### config.mk
export PLATFORM = ihp-sg13g2
export DESIGN_NAME = sdr_rd_capture_flat
export DESIGN_NICKNAME = d
export VERILOG_FILES = /design/src/rtl/sdr_rd_capture_if.sv /design/src/rtl/sdr_rd_capture.sv /design/src/flat_wrapper.sv
export SDC_FILE = /design/constraint.sdc
export NUM_CORES = 1
export LEC_CHECK = 0
export ABC_CLOCK_PERIOD_IN_PS = 1200
export BUFFER_PORTS_ARGS = -buffer_cell sg13g2_buf_2
export CELL_PAD_IN_SITES_DETAIL_PLACEMENT = 0
export CELL_PAD_IN_SITES_GLOBAL_PLACEMENT = 2
export CORE_MARGIN = 20
export CORE_UTILIZATION = 35
export CTS_CLUSTER_SIZE = 6
export DETAILED_ROUTE_END_ITERATION = 8
export PLACE_DENSITY_LB_ADDON = 0.1
export SKIP_LAST_GASP = 1
export SLEW_MARGIN = 10
export SYNTH_ARGS = -nofsm -noshare
export SYNTH_HDL_FRONTEND = slang
export SYNTH_SLANG_ARGS = --single-unit
### constraint.sdc
create_clock -name CLK -period 1.2 [get_ports CLK]
set_input_delay 0.12 -clock CLK [delete_from_list [all_inputs] [get_ports CLK]]
set_output_delay 0.12 -clock CLK [all_outputs]
set_load 0.005 [all_outputs]
### src/rtl/sdr_rd_capture_if.sv
// sdr_rd_capture_if
//   Groups the read-capture command inputs, the SDRAM DQ pad input and the host-side
//   read result signals into one bundle.
//   master : controller/host side (drives RD_CMD, RD_ABORT, CAS_LAT, BURST_LEN, DQ;
//            receives DATAOUT, DATAVALID, BUSY, RD_ERR, DATALAST)
//   slave  : sdr_rd_capture side (mirror image of master)
// Parameters
//   DSIZE  data width in bits (multiple of 8)
interface sdr_rd_capture_if #(
  parameter int DSIZE = 16
);
  logic             RD_CMD;
  logic             RD_ABORT;
  logic [1:0]       CAS_LAT;
  logic [3:0]       BURST_LEN;
  logic [DSIZE-1:0] DQ;
  logic [DSIZE-1:0] DATAOUT;
  logic             DATAVALID;
  logic             BUSY;
  logic             RD_ERR;
  logic             DATALAST;

  modport master (
    output RD_CMD, RD_ABORT, CAS_LAT, BURST_LEN, DQ,
    input  DATAOUT, DATAVALID, BUSY, RD_ERR, DATALAST
  );

  modport slave (
    input  RD_CMD, RD_ABORT, CAS_LAT, BURST_LEN, DQ,
    output DATAOUT, DATAVALID, BUSY, RD_ERR, DATALAST
  );
endinterface

### src/rtl/sdr_rd_capture.sv
// sdr_rd_capture
//   Read-side SDRAM data capture. A READ command accepted in IDLE latches CAS latency and
//   burst length, waits CAS_LAT + RD_EXTRA_DLY clocks, then samples DQ once per clock for
//   the burst length into a registered DATAOUT with a one-cycle DATAVALID strobe.
// Ports
//   CLK        system clock
//   RESET_N    asynchronous active-low reset
//   bus.RD_CMD     1-cycle READ-issued pulse
//   bus.RD_ABORT   1-cycle burst-terminate pulse
//   bus.CAS_LAT    CAS latency (2 or 3 legal)
//   bus.BURST_LEN  beats per read (1..MAX_BURST)
//   bus.DQ         SDRAM DQ pad input
//   bus.DATAOUT    captured beat (holds last value when DATAVALID=0)
//   bus.DATAVALID  DATAOUT carries a new beat this cycle
//   bus.BUSY       read in flight, RD_CMD must not be pulsed
//   bus.RD_ERR     1-cycle pulse: RD_CMD rejected (busy or illegal config)
//   bus.DATALAST   final-beat marker, only driven when SDR_RD_LAST_EN is defined
// Configuration macro
//   SDR_RD_LAST_EN  enables DATALAST generation; otherwise DATALAST is tied 0.
module sdr_rd_capture #(
  parameter int DSIZE        = 16,
  parameter int MAX_BURST    = 8,
  parameter int RD_EXTRA_DLY = 1
) (
  input  logic             CLK,
  input  logic             RESET_N,
  sdr_rd_capture_if.slave  bus
);

  localparam int         BW     = $clog2(MAX_BURST) + 1;
  localparam logic [3:0] MAX_BL = 4'(MAX_BURST);
  localparam logic [2:0] EXTRA  = 3'(RD_EXTRA_DLY);

  typedef enum logic [1:0] {
    IDLE,
    WAIT,
    CAPT
  } state_t;

  state_t           state;
  logic [2:0]       lat_cnt;
  logic [BW-1:0]    beat_cnt;
  logic [BW-1:0]    beat_last;
  logic [DSIZE-1:0] dataout_q;
  logic             valid_q;
  logic             busy_q;
  logic             err_q;

  logic             cfg_ok;
  logic             final_beat;

  always_comb begin
    cfg_ok = ((bus.CAS_LAT == 2'd2) || (bus.CAS_LAT == 2'd3)) &&
             (bus.BURST_LEN != 4'd0) && (bus.BURST_LEN <= MAX_BL);
    final_beat = (beat_cnt == beat_last) || bus.RD_ABORT;
  end

  // The state returns to IDLE on the edge of the final capture, but busy_q stays high
  // for the DATAVALID cycle that follows; an RD_CMD sampled while busy_q is still set in
  // IDLE is therefore rejected, so a new burst starts only once BUSY has been seen low.
  // lat_cnt is loaded with L-1 so that the first capture lands exactly L edges after E0.
  always_ff @(posedge CLK or negedge RESET_N) begin
    if (!RESET_N) begin
      state     <= IDLE;
      lat_cnt   <= '0;
      beat_cnt  <= '0;
      beat_last <= '0;
      dataout_q <= '0;
      valid_q   <= 1'b0;
      busy_q    <= 1'b0;
      err_q     <= 1'b0;
    end else begin
      valid_q <= 1'b0;
      err_q   <= 1'b0;
      case (state)
        IDLE: begin
          busy_q <= 1'b0;
          if (bus.RD_CMD) begin
            if (busy_q || !cfg_ok) begin
              err_q <= 1'b1;
            end else begin
              state     <= WAIT;
              busy_q    <= 1'b1;
              lat_cnt   <= {1'b0, bus.CAS_LAT} + EXTRA - 3'd1;
              beat_last <= BW'(bus.BURST_LEN - 4'd1);
              beat_cnt  <= '0;
            end
          end
        end

        WAIT: begin
          if (bus.RD_CMD) begin
            err_q <= 1'b1;
          end
          if (bus.RD_ABORT) begin
            state  <= IDLE;
            busy_q <= 1'b0;
          end else if (lat_cnt == 3'd1) begin
            state <= CAPT;
          end else begin
            lat_cnt <= lat_cnt - 3'd1;
          end
        end

        CAPT: begin
          if (bus.RD_CMD) begin
            err_q <= 1'b1;
          end
          dataout_q <= bus.DQ;
          valid_q   <= 1'b1;
          beat_cnt  <= beat_cnt + BW'(1);
          if (final_beat) begin
            state <= IDLE;
          end
        end

        default: begin
          state  <= IDLE;
          busy_q <= 1'b0;
        end
      endcase
    end
  end

`ifdef SDR_RD_LAST_EN
  logic last_q;

  always_ff @(posedge CLK or negedge RESET_N) begin
    if (!RESET_N) begin
      last_q <= 1'b0;
    end else begin
      last_q <= (state == CAPT) && final_beat;
    end
  end

  assign bus.DATALAST = last_q;
`else
  assign bus.DATALAST = 1'b0;
`endif

  assign bus.DATAOUT   = dataout_q;
  assign bus.DATAVALID = valid_q;
  assign bus.BUSY      = busy_q;
  assign bus.RD_ERR    = err_q;

endmodule

### src/flat_wrapper.sv
// flat-port wrapper written by rule: the top's interface ports become plain ports
module sdr_rd_capture_flat 
#(
  parameter int DSIZE        = 16,
  parameter int MAX_BURST    = 8,
  parameter int RD_EXTRA_DLY = 1
)
  (CLK, RESET_N, bus_RD_CMD, bus_RD_ABORT, bus_CAS_LAT, bus_BURST_LEN, bus_DQ, bus_DATAOUT, bus_DATAVALID, bus_BUSY, bus_RD_ERR, bus_DATALAST);
  sdr_rd_capture_if #(.DSIZE(DSIZE)) bus_i ();
  input  logic CLK;
  input  logic RESET_N;
  input wire logic [$bits(bus_i.RD_CMD)-1:0] bus_RD_CMD;
  input wire logic [$bits(bus_i.RD_ABORT)-1:0] bus_RD_ABORT;
  input wire logic [$bits(bus_i.CAS_LAT)-1:0] bus_CAS_LAT;
  input wire logic [$bits(bus_i.BURST_LEN)-1:0] bus_BURST_LEN;
  input wire logic [$bits(bus_i.DQ)-1:0] bus_DQ;
  output wire logic [$bits(bus_i.DATAOUT)-1:0] bus_DATAOUT;
  output wire logic [$bits(bus_i.DATAVALID)-1:0] bus_DATAVALID;
  output wire logic [$bits(bus_i.BUSY)-1:0] bus_BUSY;
  output wire logic [$bits(bus_i.RD_ERR)-1:0] bus_RD_ERR;
  output wire logic [$bits(bus_i.DATALAST)-1:0] bus_DATALAST;
  assign bus_i.RD_CMD = bus_RD_CMD;
  assign bus_i.RD_ABORT = bus_RD_ABORT;
  assign bus_i.CAS_LAT = bus_CAS_LAT;
  assign bus_i.BURST_LEN = bus_BURST_LEN;
  assign bus_i.DQ = bus_DQ;
  assign bus_DATAOUT = bus_i.DATAOUT;
  assign bus_DATAVALID = bus_i.DATAVALID;
  assign bus_BUSY = bus_i.BUSY;
  assign bus_RD_ERR = bus_i.RD_ERR;
  assign bus_DATALAST = bus_i.DATALAST;
  sdr_rd_capture #(.DSIZE(DSIZE), .MAX_BURST(MAX_BURST), .RD_EXTRA_DLY(RD_EXTRA_DLY)) u_core (.CLK(CLK), .RESET_N(RESET_N), .bus(bus_i));
endmodule
==> impl_metrics.json, run 1 <==
{
  "outcome": "completed",
  "ctsHoldBuffers": 0,
  "clockBufferDepth": 2,
  "postCtsSetupBuffers": 0,
  "synth.ff_latch_count": 32,
  "cp_slowest_cell": "dfrbpq_1",
  "syn-num-nets": 148,
  "vias": 1056,
  "synth_top_area_frac": 0.6025,
  "metal3_length_um": 2308,
  "grt_antenna_before_repair": 0,
  "power-per-cell-area_nw_per_um2": 1125,
  "final_nets": 209,
  "dieArea_um2": 15930,
  "tritoncts": "done",
  "setup_tns_ns": 0,
  "path_class": "flop to flop",
  "core_um2": 7145,
  "dp.final_hpwl_um": 3775,
  "tightest_slew_ns": 0.2266,
  "clock_sinks": 32,
  "finClkSkew_ns": 0.002574,
  "peakVddDrop_mv": 4.344,
  "die_x_um": 126.2,
  "slew_headroom": 0.9096,
  "finalMaxSlewViolations": 0,
  "port-buffer-count": 44,
  "worstPathCellList": "inv_2 > nor2_1 > buf_1 > mux2_1",
  "post-route-period-util": 0.8518,
  "synth.distinct_cells": 26,
  "wl_per_cell_um": 26.47,
  "layout_common_cells": "buf_2 (45), dfrbpq_1 (32), mux2_1 (19)",
  "register_area_um2": 1568,
  "viasPerCell": 5.834,
  "overflow": 0,
  "max_freq_ghz": 0.9783,
  "final_common_cell": "buf_2",
  "route.metal4.wl_um": 5,
  "synthTopCellsByArea": "dfrbpq_1 (60%), mux2_1 (13%), o21ai_1 (4.5%), xnor2_1 (3.9%), nor2_1 (2.0%)",
  "cts-resized-gates": 0,
  "leakage_uw": 0.2685,
  "taps": 0,
  "dr.pass1.iters": 3,
  "clock_latency_ns": 0.22,
  "arrival_ns": 1.13,
  "fillCellCount": 427,
  "slowest_delay_ns": 0.29,
  "end_kind": "flop",
  "synth_area_per_cell_um2": 21.33,
  "syn_inst": 122,
  "die_h_um": 126.2,
  "grt_pass1_wl_um": 7279,
  "finalSetupViolCount": 0,
  "start_kind": "flop",
  "numCtsBuffers": 9,
  "synth_seq_area_share": 0.6025,
  "wl_metal2_um": 2476,
  "multi_input_area_um2": 938.0,
  "placement.setup.worst_slack_ns": 0.1047,
  "htreeDepth": 3,
  "area_growth_pct": 21.20,
  "grt_pass1_vias": 1125,
  "holdCritPathClass": "input pin to flop",
  "place_congestion": 0.5203,
  "initial_core_util": 0.3641,
  "yosysWarnings": 1,
  "drive_gt1_frac": 0.3260,
  "drc_errors": 0,
  "io-pin-count": 46,
  "dr.first_iter.drc_count": 31,
  "num_rows": 22,
  "min_period_ns": 1.022,
  "grt_usage": 0.04392,
  "syn_area_um2": 2602,
  "ant_nets": 0,
  "wirelength_um": 4791,
  "synth_top_cell_by_area": "dfrbpq_1",
  "grt_max_degree": 9,
  "antennaDiodeCount": 0,
  "cp_max_fo": 8,
  "required_ns": 1.30,
  "rsz0062_at_grt": "false",
  "drv_fanout": 0,
  "path_clk_slew_ns": 0.04,
  "setup_slack_ns": 0.1778,
  "ctsRootBufferMaster": "buf_4",
  "drv_cap": 0,
  "hold_viol_final": 0
}
## path summary, 6_finish.rpt
path / start / end / slack (ns) / cells after the start
max: u_core.state[1] / u_core.bus.DATAOUT[1] / 0.18 / 4
min: bus_RD_ABORT / u_core.state[1] / 0.04 / 2
max reg2reg: u_core.state[1] / u_core.bus.DATAOUT[1] / 0.18 / 4
min reg2reg: u_core.beat_last[3] / u_core.beat_last[3] / 0.28 / 1
max in group asynchronous: RESET_N / u_core.bus.DATAOUT[5] / 0.79 / 2
min in group asynchronous: RESET_N / u_core.lat_cnt[2] / 0.11 / 1
## cell families after synthesis
family,synth area share
compound gates,0.06064
buf+inv,0.03417
mux,0.1325
other cells,0.002789
xor+xnor,0.04463
simple gates,0.1227
flops,0.6025
## critical path, delay by kind of cell, from the launching register on
| kind | cells | cell delay (ns) |
|---|---|---|
| flops | 1 | 0.29 |
| mux | 1 | 0.21 |
| simple gates | 1 | 0.10 |
| buf+inv | 2 | 0.31 |
## registers in the layout, summed over array words and instances, names as in the netlist
| register | count |
|---|---|
| u_core.beat_cnt | 4 |
| u_core.beat_last | 4 |
| u_core.bus.BUSY | 1 |
| u_core.bus.DATAOUT | 16 |
| u_core.bus.DATAVALID | 1 |
| u_core.bus.RD_ERR | 1 |
| u_core.lat_cnt | 3 |
| u_core.state | 2 |
## metrics by stage
| stage | hold slack [ns] | area, um2 | total power [uW] | instances | util |
|---|---|---|---|---|---|
| after floorplan | 0.1759 | 2602 | 2689 | 122 | - |
| after global placement | 0.2620 | 3023 | 3051 | 172 | 0.4231 |
| after detailed placement | 0.2672 | 3023 | 3067 | 172 | 0.4231 |
| after CTS | 0.03389 | 3153 | 3586 | 181 | 0.4413 |
| after global routing | 0.01837 | 3153 | 3729 | 181 | 0.4413 |
| final | 0.03575 | 3153 | 3548 | 181 | 0.4413 |
## area by class of cell
class / instances / area share
inverters: 5 / 0.009206
clock buffers: 9 / 0.04143
tie cells: 1 / 0.002301
flip-flops and latches: 32 / 0.4971
multi-input cells: 79 / 0.2975
repair buffers: 55 / 0.1525
## cell usage after synthesis (all sizes together)
| cell type | count |
|---|---|
| nor2 | 7 |
| nand2 | 7 |
| tielo | 1 |
| nand3 | 4 |
| dfrbpq | 32 |
| xor2 | 1 |
| nand4 | 2 |
| inv | 5 |
| a21oi | 2 |
| nor3 | 4 |
| o21ai | 13 |
| nor2b | 4 |
| buf | 5 |
| mux2 | 19 |
| and2 | 3 |
| a22oi | 2 |
| nand2b | 3 |
| and3 | 1 |
| xnor2 | 7 |
## power breakdown
group / total (uW) / internal [uW] / switching (uW)
Combinational: 791 / 485 / 306
Clock: 520 / 274 / 246
Sequential: 2240 / 2050 / 191
## metal layers
| layer | track usage | share of wire | up-vias |
|---|---|---|---|
| Metal1 | - | - | 560 |
| Metal2 | 0.1088 | 0.52 | 494 |
| Metal3 | 0.07162 | 0.48 | 2 |
| Metal4 | 0 | 0.0010 | 0 |
| Metal5 | 0 | 0 | - |
Power figures use the tool's default switching activity.
==> inputs of run 2 (changes only) <==
ABC_CLOCK_PERIOD_IN_PS = 800   (was 1200)
CORE_UTILIZATION = 31   (was 35)
clock period = 0.8 ns   (was 1.2 ns; I/O delays follow)
==> impl_metrics.json, run 2 (same netlist as run 1, synthesis figures left out) <==
{
  "wl_per_cell_um": 24.01,
  "slew_headroom": 0.9156,
  "holdCritPathClass": "input pin to flop",
  "port-buffer-count": 44,
  "cp_max_fo": 3,
  "grt_max_degree": 9,
  "arrival_ns": 0.93,
  "post-route-period-util": 1.026,
  "final_nets": 235,
  "ctsRootBufferMaster": "buf_4",
  "p_int_uw": 4422,
  "worst_r2r_endpoint": "u_core.lat_cnt[1]",
  "critPathLaunch": "u_core.state[0]",
  "drv_cap": 0,
  "grt_usage": 0.04186,
  "max_freq_ghz": 1.218,
  "start_kind": "flop",
  "rsz0062_at_grt": "true",
  "leakage_uw": 0.2970,
  "ant_nets": 0,
  "grt_pass1_wl_um": 7704,
  "num_rows": 23,
  "die_h_um": 131.6,
  "initial_core_util": 0.3281,
  "final_common_cell": "buf_2",
  "rr_startpoint": "u_core.state[0]",
  "tightest_slew_ns": 0.2117,
  "hold_viol_final": 0,
  "io-pin-count": 46,
  "cp_slowest_cell": "dfrbpq_2",
  "drc_errors": 0,
  "seqPwrFrac": 0.596,
  "path_clk_slew_ns": 0.04,
  "worstPathCellList": "nor2b_2 > nor2b_2 > o21ai_1 > nand2_2 > mux2_1",
  "min_period_ns": 0.8210,
  "drv_fanout": 0,
  "finClkSkew_ns": 0.002112,
  "setup_tns_ns": -0.02622,
  "clock_latency_ns": 0.22,
  "grt_antenna_before_repair": 0,
  "power-per-cell-area_nw_per_um2": 1575,
  "slowest_delay_ns": 0.19,
  "place_congestion": 0.5059,
  "swShare": 0.2095,
  "viasPerCell": 5.300,
  "peakVddDrop_mv": 10.98,
  "dr.pass1.iters": 3,
  "required_ns": 0.91,
  "htreeDepth": 3,
  "cpMostUsedCell": "nor2b_2",
  "taps": 0,
  "layout_common_cells": "buf_2 (47), dfrbpq_1 (27), buf_1 (22)",
  "cp-endpoint": "u_core.lat_cnt[1]",
  "vias": 1097,
  "outcome": "complete, but fails checks",
  "tritoncts": "done",
  "dr.first_iter.drc_count": 46,
  "setup_slack_ns": -0.02098,
  "fin_util": 0.4478,
  "die_x_um": 131.6,
  "clockBufferDepth": 2,
  "finalSetupViolCount": 3,
  "r2r_setup_slack_ns": -0.02,
  "path_class": "flop to flop",
  "clock_sinks": 32,
  "violations": "negative setup slack",
  "finalMaxSlewViolations": 0,
  "wirelength_um": 4970,
  "p_clk_frac": 0.138,
  "core_um2": 7929,
  "r2r_cells": 5,
  "end_kind": "flop",
  "largest_reg_flops": 16,
  "grt_pass1_vias": 1252,
  "area_growth_pct": 36.47,
  "p_comb_frac": 0.266,
  "antennaDiodeCount": 0,
  "dieArea_um2": 17320,
  "dp.final_hpwl_um": 3910,
  "drive_gt1_frac": 0.4058,
  "numCtsBuffers": 9,
  "p_sw_uw": 1172,
  "overflow": 0
}
-- run 2: layout make-up --
cell class	count	area [um2]
multi-input cells	79	972.5
inverters	5	29.03
flip-flops and latches	32	1577
tie cells	1	7.258
clock buffers	9	130.6
repair buffers	81	834.6
fillers	477	4378
-- run 2: worst min-delay path by stage --
stage	startpoint	end	cells past startpoint	slack, ns
2_1_floorplan	bus_RD_ABORT	u_core.state[1]	1	0.14
3_3_place_gp	bus_RD_ABORT	u_core.state[1]	2	0.23
3_5_place_dp	bus_RD_ABORT	u_core.state[1]	2	0.23
4_1_cts	bus_DQ[5]	u_core.bus.DATAOUT[5]	2	0.04
5_1_grt	bus_DQ[5]	u_core.bus.DATAOUT[5]	2	0.03
6_report	bus_DQ[5]	u_core.bus.DATAOUT[5]	2	0.05
-- run 2: metrics by stage --
step	total power [uW]	setup slack [ns]	hold slack [ns]	std cells	instance area, um2
finish	5594	-0.02098	0.04691	207	3551
global route	5910	-0.08071	0.02879	207	3551
CTS	5557	-0.02448	0.03590	204	3438
detailed placement	4712	-0.1751	0.2296	192	3241
global placement	4688	-0.1461	0.2298	192	3241
floorplan	4041	-0.1333	0.1359	122	2609
-- run 2: critical path, delay by kind of cell (launching register included) --
kind	cells	cell delay [ns]
DFF	1	0.19
and+or+nand+nor	3	0.28
muxes	1	0.16
AOI/OAI and AO/OA	1	0.08
-- run 2: repair_timing --
item / 4_1_cts / 5_1_grt
pin swaps: 4 / 7
setup endpoints to repair: 23 / 27
endpoints found under the hold margin: 1 / 0
hold buffers: 1 / 0
setup buffers: 2 / 3
gates cloned: 0 / 0
resized for setup: 7 / 13
-- run 2: layer usage --
metal | track usage | vias to the layer above | wire length [um]
Metal4 | 0 | 0 | 0
Metal3 | 0.07044 | 0 | 2356
Metal5 | 0 | - | 0
Metal2 | 0.1006 | 485 | 2613
Metal1 | - | 612 | -
-- run 2: power by group through the flow --
stage | sequential [uW] | clock [uW] | combinational, uW
2_1_floorplan | 3330 | 0 | 706
3_3_place_gp | 3330 | 0 | 1350
3_5_place_dp | 3340 | 0 | 1370
4_1_cts | 3320 | 810 | 1430
5_1_grt | 3390 | 879 | 1640
6_report | 3340 | 774 | 1490
==> inputs of run 3 (changes only) <==
GPL_TIMING_DRIVEN = 0   (was not set)
TNS_END_PERCENT = 50   (was not set)
==> impl_metrics.json, run 3 (same netlist as run 1, synthesis figures left out) <==
{
  "drive_gt1_frac": 0.3692,
  "finalSetupViolCount": 25,
  "place_congestion": 0.5216,
  "grt_max_degree": 9,
  "dp.final_hpwl_um": 3994,
  "holdCritPathClass": "input pin to flop",
  "grt_usage": 0.04419,
  "peakVddDrop_mv": 9.601,
  "dpl_cell_area_um2": 3072,
  "clockBufferDepth": 2,
  "antennaDiodeCount": 0,
  "rr_startpoint": "u_core.state[0]",
  "r2r_setup_slack_ns": -0.09,
  "final_common_cell": "buf_2",
  "dieArea_um2": 17320,
  "num_rows": 23,
  "port-buffer-count": 44,
  "path_class": "flop to flop",
  "viasPerCell": 5.467,
  "placement.setup.worst_slack_ns": -0.4210,
  "vias": 1066,
  "initial_core_util": 0.3281,
  "dr.pass1.iters": 2,
  "io-pin-count": 46,
  "die_x_um": 131.6,
  "setup_slack_ns": -0.08529,
  "clock_sinks": 32,
  "required_ns": 0.90,
  "violations": "negative setup slack",
  "cp_slowest_cell": "dfrbpq_2",
  "post-route-period-util": 1.107,
  "clock_latency_ns": 0.22,
  "core_um2": 7929,
  "tritoncts": "done",
  "ctsRootBufferMaster": "buf_4",
  "drc_errors": 0,
  "ant_nets": 0,
  "htreeDepth": 3,
  "worstPathCellList": "buf_8 > nor2b_2 > nor2b_2 > o21ai_1 > nand2_2 > mux2_1",
  "area_growth_pct": 28.66,
  "crit_family": "simple AND/OR/NAND/NOR gates",
  "final_nets": 223,
  "die_h_um": 131.6,
  "whs_endpoint": "u_core.bus.RD_ERR",
  "largest_reg_flops": 16,
  "wl_per_cell_um": 26.68,
  "holdCritStartpoint": "bus_RD_CMD",
  "rsz0062_at_grt": "true",
  "stdcell_area_um2": 3348,
  "r2r_cells": 6,
  "wirelength_um": 5203,
  "end_kind": "flop",
  "dr.first_iter.drc_count": 62,
  "outcome": "complete, but fails checks",
  "finalMaxSlewViolations": 0,
  "layout_common_cells": "buf_2 (47), dfrbpq_1 (29), mux2_1 (19)",
  "taps": 0,
  "grt_pass1_vias": 1205,
  "grt_antenna_before_repair": 0,
  "overflow": 0,
  "arrival_ns": 0.99,
  "cpMostUsedCell": "nor2b_2",
  "numCtsBuffers": 9,
  "hold_viol_final": 0,
  "cp_num_buf_inv": 1,
  "power-per-cell-area_nw_per_um2": 1619,
  "start_kind": "flop",
  "slowest_delay_ns": 0.20,
  "finClkSkew_ns": 0.002456,
  "cp_max_fo": 3,
  "drv_fanout": 0,
  "drv_cap": 0,
  "worstHoldPathCells": 2,
  "fillCellCount": 505,
  "worst_r2r_endpoint": "u_core.lat_cnt[1]",
  "tightest_slew_ns": 0.2441,
  "min_period_ns": 0.8853,
  "leakage_uw": 0.3023,
  "max_freq_ghz": 1.130,
  "slew_headroom": 0.9026,
  "grt_pass1_wl_um": 8085,
  "path_clk_slew_ns": 0.04
}
## run 3: changes by cell type in the layout (fill, tap and decap cells not counted), moves of 2 or more
cell and change:
buf_1 -6, buf_8 -5, nor3_1 +2, dfrbpq_2 -2, nor3_2 -2, dfrbpq_1 +2
## run 3: power by group
group	total (uW)	internal, uW	switching [uW]
clock network	773	410	362
registers	3350	3070	276
logic	1300	811	486
total	5420	4300	1130
## run 3: metrics by stage
stage | TNS, ns | total power (uW) | cells | hold WS [ns] | utilization
CTS | -1.334 | 5478 | 191 | 0.02061 | 0.4160
detailed placement | -9.189 | 4629 | 175 | 0.2275 | 0.3874
finish | -1.190 | 5421 | 195 | 0.03123 | 0.4222
global route | -2.498 | 5746 | 195 | 0.01203 | 0.4222
global placement | -4.625 | 4579 | 166 | 0.2237 | 0.3792
floorplan | -0.6815 | 4039 | 122 | 0.1359 | -
## run 3: routing by layer
| metal | vias to the layer above | routed length [um] | global-route usage |
|---|---|---|---|
| Metal1 | 585 | - | - |
| Metal2 | 477 | 2724 | 0.1074 |
| Metal3 | 4 | 2466 | 0.07349 |
| Metal4 | 0 | 13 | 0 |
| Metal5 | - | 0 | 0 |
## run 3: worst register-to-register path: cells and delay by family, from the launching register on
family                 cells  stage delay, ns
AO/OA/AOI/OAI              1            0.07
buffers and inverters      1            0.07
flip-flops                 1            0.20
multiplexers               1            0.16
AND/OR/NAND/NOR            3            0.27
## run 3: worst max-delay path by stage
stage | start | to | slack (ns) | cells past startpoint
6_report | u_core.state[0] | u_core.lat_cnt[1] | -0.09 | 6
3_5_place_dp | u_core.state[0] | u_core.lat_cnt[1] | -0.42 | 7
2_1_floorplan | u_core.state[0] | u_core.lat_cnt[1] | -0.13 | 6
5_1_grt | u_core.state[0] | u_core.lat_cnt[1] | -0.16 | 6
4_1_cts | u_core.state[0] | u_core.lat_cnt[1] | -0.11 | 6
3_3_place_gp | bus_BURST_LEN[0] | u_core.lat_cnt[1] | -0.28 | 7
## run 3: cell type report
class                      count  area, um2  share of cell area
clock buffer                   9      130.6             0.03902
tie                            1      7.258            0.002168
sequential                    32       1573              0.4699
inverter                       5      29.03            0.008672
buffer                         4      39.92             0.01192
timing repair buffer          65      618.7              0.1848
multi-input combinational     79      948.9              0.2835
## run 3: timing repair
| action | in CTS | in global routing |
|---|---|---|
| setup buffers | 7 | 5 |
| resized for setup | 14 | 4 |
| hold endpoints to repair | 1 | 0 |
| pin swaps | 3 | 7 |
| hold buffers | 1 | 0 |
| endpoints found under the setup margin | 30 | 30 |
